==> config.mk <==
export PLATFORM = ihp-sg13g2
export DESIGN_NAME = aleb_seq_cmp_ctrl
export DESIGN_NICKNAME = d
export VERILOG_FILES = /design/src/rtl/aleb_seq_cmp_ctrl.sv
export SDC_FILE = /design/constraint.sdc
export NUM_CORES = 1
export LEC_CHECK = 0
export ABC_AREA = 1
export CORE_MARGIN = 20
export CORE_UTILIZATION = 53
export CTS_CLUSTER_DIAMETER = 120
export DETAILED_ROUTE_END_ITERATION = 10
export DONT_BUFFER_PORTS = 1
export PLACE_DENSITY = 0.72
export SLEW_MARGIN = 20
export SYNTH_ARGS = -nofsm -noshare
export SYNTH_HDL_FRONTEND = slang
export SYNTH_SLANG_ARGS = --single-unit
export TNS_END_PERCENT = 30
==> constraint.sdc <==
create_clock -name CLK -period 1 [get_ports CLK]
set_input_delay 0.15 -clock CLK [delete_from_list [all_inputs] [get_ports CLK]]
set_output_delay 0.15 -clock CLK [all_outputs]
set_load 0.02 [all_outputs]
==> src/rtl/aleb_seq_cmp_ctrl.sv <==
// ---------------------------------------------------------------------------
// aleb_seq_cmp_ctrl
//
// Multi-cycle sequencer for an N-bit unsigned A<=B / A<B compare. One
// external 2-bit ripple slice (LE = maj(~A1, B1, maj(~A0, B0, CI))) is reused
// for WIDTH/2 cycles, LSB pair first. The slice's LE output becomes the carry
// for the next pair, so the MSB pair is examined last and dominates.
//
// Ports
//   CLK        rising-edge clock
//   RST        synchronous reset, active-high
//   IN_VALID   request valid
//   IN_READY   block can accept a request (high only in IDLE)
//   IN_A/IN_B  unsigned operands, WIDTH bits
//   IN_LT      1 = strict A<B, 0 = A<=B
//   OUT_VALID  result valid, held until OUT_READY
//   OUT_READY  consumer accepts result
//   RESULT     compare result
//   SA0/SA1    slice A bits (driven only in RUN, 0 otherwise)
//   SB0/SB1    slice B bits (driven only in RUN, 0 otherwise)
//   SCI        slice carry-in (driven only in RUN, 0 otherwise)
//   SLE        slice LE output, sampled only in RUN
//
// Timing: accept at edge T, OUT_VALID after edge T+N, earliest re-accept at
// edge T+N+2 (one compare per N+2 cycles when the consumer never stalls).
// ---------------------------------------------------------------------------
module aleb_seq_cmp_ctrl #(
    parameter int unsigned WIDTH = 16
) (
    input  logic             CLK,
    input  logic             RST,
    input  logic             IN_VALID,
    output logic             IN_READY,
    input  logic [WIDTH-1:0] IN_A,
    input  logic [WIDTH-1:0] IN_B,
    input  logic             IN_LT,
    output logic             OUT_VALID,
    input  logic             OUT_READY,
    output logic             RESULT,
    output logic             SA0,
    output logic             SA1,
    output logic             SB0,
    output logic             SB1,
    output logic             SCI,
    input  logic             SLE
);

    localparam int unsigned N    = WIDTH / 2;
    localparam int unsigned CNTW = $clog2(N) + 1;

    // Reject odd or out-of-range widths at elaboration.
    if (((WIDTH % 2) != 0) || (WIDTH < 2) || (WIDTH > 64)) begin : g_bad_width
        $error("aleb_seq_cmp_ctrl: WIDTH must be even and in 2..64");
    end

    localparam logic [CNTW-1:0] LAST_STEP = CNTW'(N - 1);

    typedef enum logic [1:0] {
        IDLE = 2'd0,
        RUN  = 2'd1,
        DONE = 2'd2
    } state_t;

    state_t           state;
    logic [CNTW-1:0]  step_cnt;
    logic [WIDTH-1:0] shift_a;
    logic [WIDTH-1:0] shift_b;
    logic             carry;
    logic             result_q;
    logic             out_valid_q;
    logic             in_ready_q;

    // Sequencer: state, operand shifters, running carry and all outputs.
    // The carry is cleared when RUN ends (its final value moves to result_q),
    // and the shifters zero-fill to empty by the end of RUN, so the slice
    // drive bits read straight from registers and are 0 outside RUN.
    always_ff @(posedge CLK) begin
        if (RST) begin
            state       <= IDLE;
            step_cnt    <= '0;
            shift_a     <= '0;
            shift_b     <= '0;
            carry       <= 1'b0;
            result_q    <= 1'b0;
            out_valid_q <= 1'b0;
            in_ready_q  <= 1'b1;
        end else begin
            unique case (state)
                IDLE: begin
                    if (IN_VALID && in_ready_q) begin
                        shift_a    <= IN_A;
                        shift_b    <= IN_B;
                        carry      <= ~IN_LT;
                        step_cnt   <= '0;
                        in_ready_q <= 1'b0;
                        state      <= RUN;
                    end
                end

                RUN: begin
                    shift_a  <= shift_a >> 2;
                    shift_b  <= shift_b >> 2;
                    step_cnt <= step_cnt + CNTW'(1);
                    if (step_cnt == LAST_STEP) begin
                        // Final pair: its LE is the answer.
                        result_q    <= SLE;
                        carry       <= 1'b0;
                        out_valid_q <= 1'b1;
                        state       <= DONE;
                    end else begin
                        carry <= SLE;
                    end
                end

                DONE: begin
                    if (OUT_READY) begin
                        result_q    <= 1'b0;
                        out_valid_q <= 1'b0;
                        in_ready_q  <= 1'b1;
                        state       <= IDLE;
                    end
                end

                default: begin
                    state       <= IDLE;
                    step_cnt    <= '0;
                    shift_a     <= '0;
                    shift_b     <= '0;
                    carry       <= 1'b0;
                    result_q    <= 1'b0;
                    out_valid_q <= 1'b0;
                    in_ready_q  <= 1'b1;
                end
            endcase
        end
    end

    assign IN_READY  = in_ready_q;
    assign OUT_VALID = out_valid_q;
    assign RESULT    = result_q;
    assign SA0       = shift_a[0];
    assign SA1       = shift_a[1];
    assign SB0       = shift_b[0];
    assign SB1       = shift_b[1];
    assign SCI       = carry;

endmodule

==> impl_metrics.yaml <==
run:
  drv_cap: 0
clock_tree:
  clockBufferDepth: 2
  cts_tree: "done"
  cts_root_buffer: "buf_4"
  cts_buffers: 9
  clk_pin_slew_worst_paths_ns: 0.05
  htreeDepth: 3
  clk_latency_ns: 0.23
  clock_sinks: 42
setup_path:
  critPathTopFamily: "simple AND/OR/NAND/NOR gates"
  cp-startpoint: "IN_READY"
  slowest_stage: "dfrbpq_1"
  ff2ff_setup_slack_ns: 0.03
  cp_max_fo: 5
  path_cells: "nand2_2, o21ai_1, buf_2, inv_4, nor2b_1, nor2_1, nor3_2"
  worst_r2r_path_depth: 7
  timing.rr.start: "IN_READY"
  critPathRequiredTime_ns: 1.10
  crit_end: "step_cnt[1]"
  cp.arrival_ns: 1.07
  crit_type: "register to register"
  crit_cells: 7
  r2r_end: "step_cnt[1]"
  worstSetupStartpointType: "register"
  cp-end-kind: "register"
  max_stage_delay_ns: 0.19
  crit_buf_inv: 2
power_and_ir_drop:
  p_leak_uw: 0.162
  vdd_drop_max_mv: 6.24
  power_uw: 3750
  powerDensity_nw_per_um2: 887
logic_synthesis:
  yosys_register_bits: 42
  syn_inst: 207
  synth-seq-area-share: 0.569
  yosysUniqueCellTypes: 22
  netlist_area_um2: 3620
  synth_area_per_cell_um2: 17.5
  ys_warn_count: 1
timing:
  hold_violations: 0
  report.final.slew_viol_count: 0
  drv_fanout: 0
  worst_slack_ns: 0.0323
  maxSlewHeadroom: 0.903
  setup_viol: 0
  holdWs_ns: 0.0408
  rsz0062_at_grt: "yes"
  tightestPinTransition_ns: 0.243
  finClkSkew_ns: 0.00387
  post-route-period-util: 0.968
  fmax_ghz: 1.03
  finalCriticalPeriod_ns: 0.968
detailed_routing:
  wirelength_um: 6630
  vias: 1628
  wl_per_cell_um: 23.8
  drt-pass1-iter-count: 4
  drc: 0
  vias_per_cell: 5.84
  drtAntennaViolNets: 0
  first_iter_violations: 94
floorplan:
  die_area_um2: 15000
  rows: 21
  die_y_um: 123
  die_x_um: 123
  pin_count: 46
  start_util: 0.555
  core_um2: 6520
  n_tap_cell: 0
final_layout:
  n_antenna_cell: 0
  fin_nets: 313
  area_growth_pct: 16.8
  drive_gt1_frac: 0.136
  fin_util: 0.648
  fin_cells: 279
  nFillCells: 336
placed_design:
  place_ws_ns: 0.0309
  place_congestion: 0.504
  dp.cells: 258
  post-dp-hpwl_um: 4980
  port_buffers: 0
grt:
  track_usage: 0.0604
  antenna_found_initial: 0
  grt_pass1_vias: 1565
  grt_max_degree: 10
  grt.overflow.total: 0
  grt_pass1_wl_um: 9960
hold_path:
  hp-class: "input pin to register"
  hp-start: "RST"
status:
  outcome: "complete, no violations"
==> flip-flops by register name, summed over array words and instances (netlist names) <==
name       flops
shift_a       16
shift_b       16
step_cnt       4
state          2
IN_READY       1
OUT_VALID      1
RESULT         1
SCI            1
==> worst min-delay path by stage <==
stage | endpoint | slack [ns] | depth (start not counted)
CTS | IN_READY | 0.03 | 2
detailed placement | state[0] | 0.21 | 1
global placement | state[1] | 0.21 | 1
floorplan | shift_a[14] | 0.28 | 2
finish | IN_READY | 0.04 | 2
global route | shift_a[14] | 0.03 | 2
==> per-stage QoR <==
stage / TNS (ns) / instance area (um2)
after global placement: 0 / 3940
after detailed placement: 0 / 3940
final: 0 / 4220
after floorplan: 0 / 3920
after global routing: -0.117 / 4220
after CTS: 0 / 4120
==> cell usage in the layout (no fill, tap or decap), types with 2 or more instances in the layout <==
cell type | Yosys | final
a21oi_1 | 38 | 37
a22oi_1 | 32 | 32
buf_1 | 6 | 11
buf_2 | 6 | 15
buf_4 | 4 | 14
buf_8 | 1 | 2
dfrbpq_1 | 42 | 41
inv_1 | 9 | 15
nand2_1 | 11 | 11
nand2b_1 | 2 | 2
nand3_1 | 2 | 2
nor2_1 | 10 | 9
nor2b_1 | 3 | 3
o21ai_1 | 33 | 33
tiehi | 1 | 42
==> report_power, final <==
part,total (uW),switching [uW],internal [uW]
registers,2570,79.8,2490
clock network,740,391,349
logic,440,258,182
total,3750,729,3020
==> layer usage <==
metal | vias to the layer above | part of all wire | global-route usage | wire length [um]
Metal5 | - | 0.00030 | 0 | 2
Metal3 | 15 | 0.42 | 0.0889 | 2780
Metal4 | 2 | 0.015 | 0 | 97
Metal2 | 734 | 0.57 | 0.162 | 3750
Metal1 | 877 | - | - | -
==> final cells by class <==
cell class	count	area [um2]	area share
flip-flops and latches	42	2060	0.488
clock inverters	6	32.7	0.00773
repair buffers	34	352	0.0833
clock buffers	9	131	0.0309
multi-input cells	136	1280	0.304
tie cells	42	305	0.0722
inverters	10	59.9	0.0142
==> cell families after synthesis <==
family          share of synthesized area
compound gates                      0.274
flops                               0.569
simple gates                       0.0722
buf+inv                            0.0788
xor+xnor                          0.00401
other cells                       0.00201
==> Yosys cell counts, drive strengths merged <==
master	count	area, um2
a21oi	38	345
a22oi	32	347
buf	18	225
dfrbpq	42	2060
inv	10	59.9
nand2	12	90.7
nand2b	2	18.1
nand3	2	18.1
nand3b	1	12.7
nor2	10	72.6
nor2b	4	39.9
nor3	1	9.07
o21ai	33	299
tiehi	1	7.26
xnor2	1	14.5
==> timing repair <==
| item | CTS | global route |
|---|---|---|
| endpoints found under the setup margin | 0 | 35 |
| setup buffers | 0 | 4 |
| hold buffers | 1 | 0 |
| gates resized for setup | 0 | 20 |
| endpoints found under the hold margin | 9 | 0 |
Power figures use the tool's default switching activity.
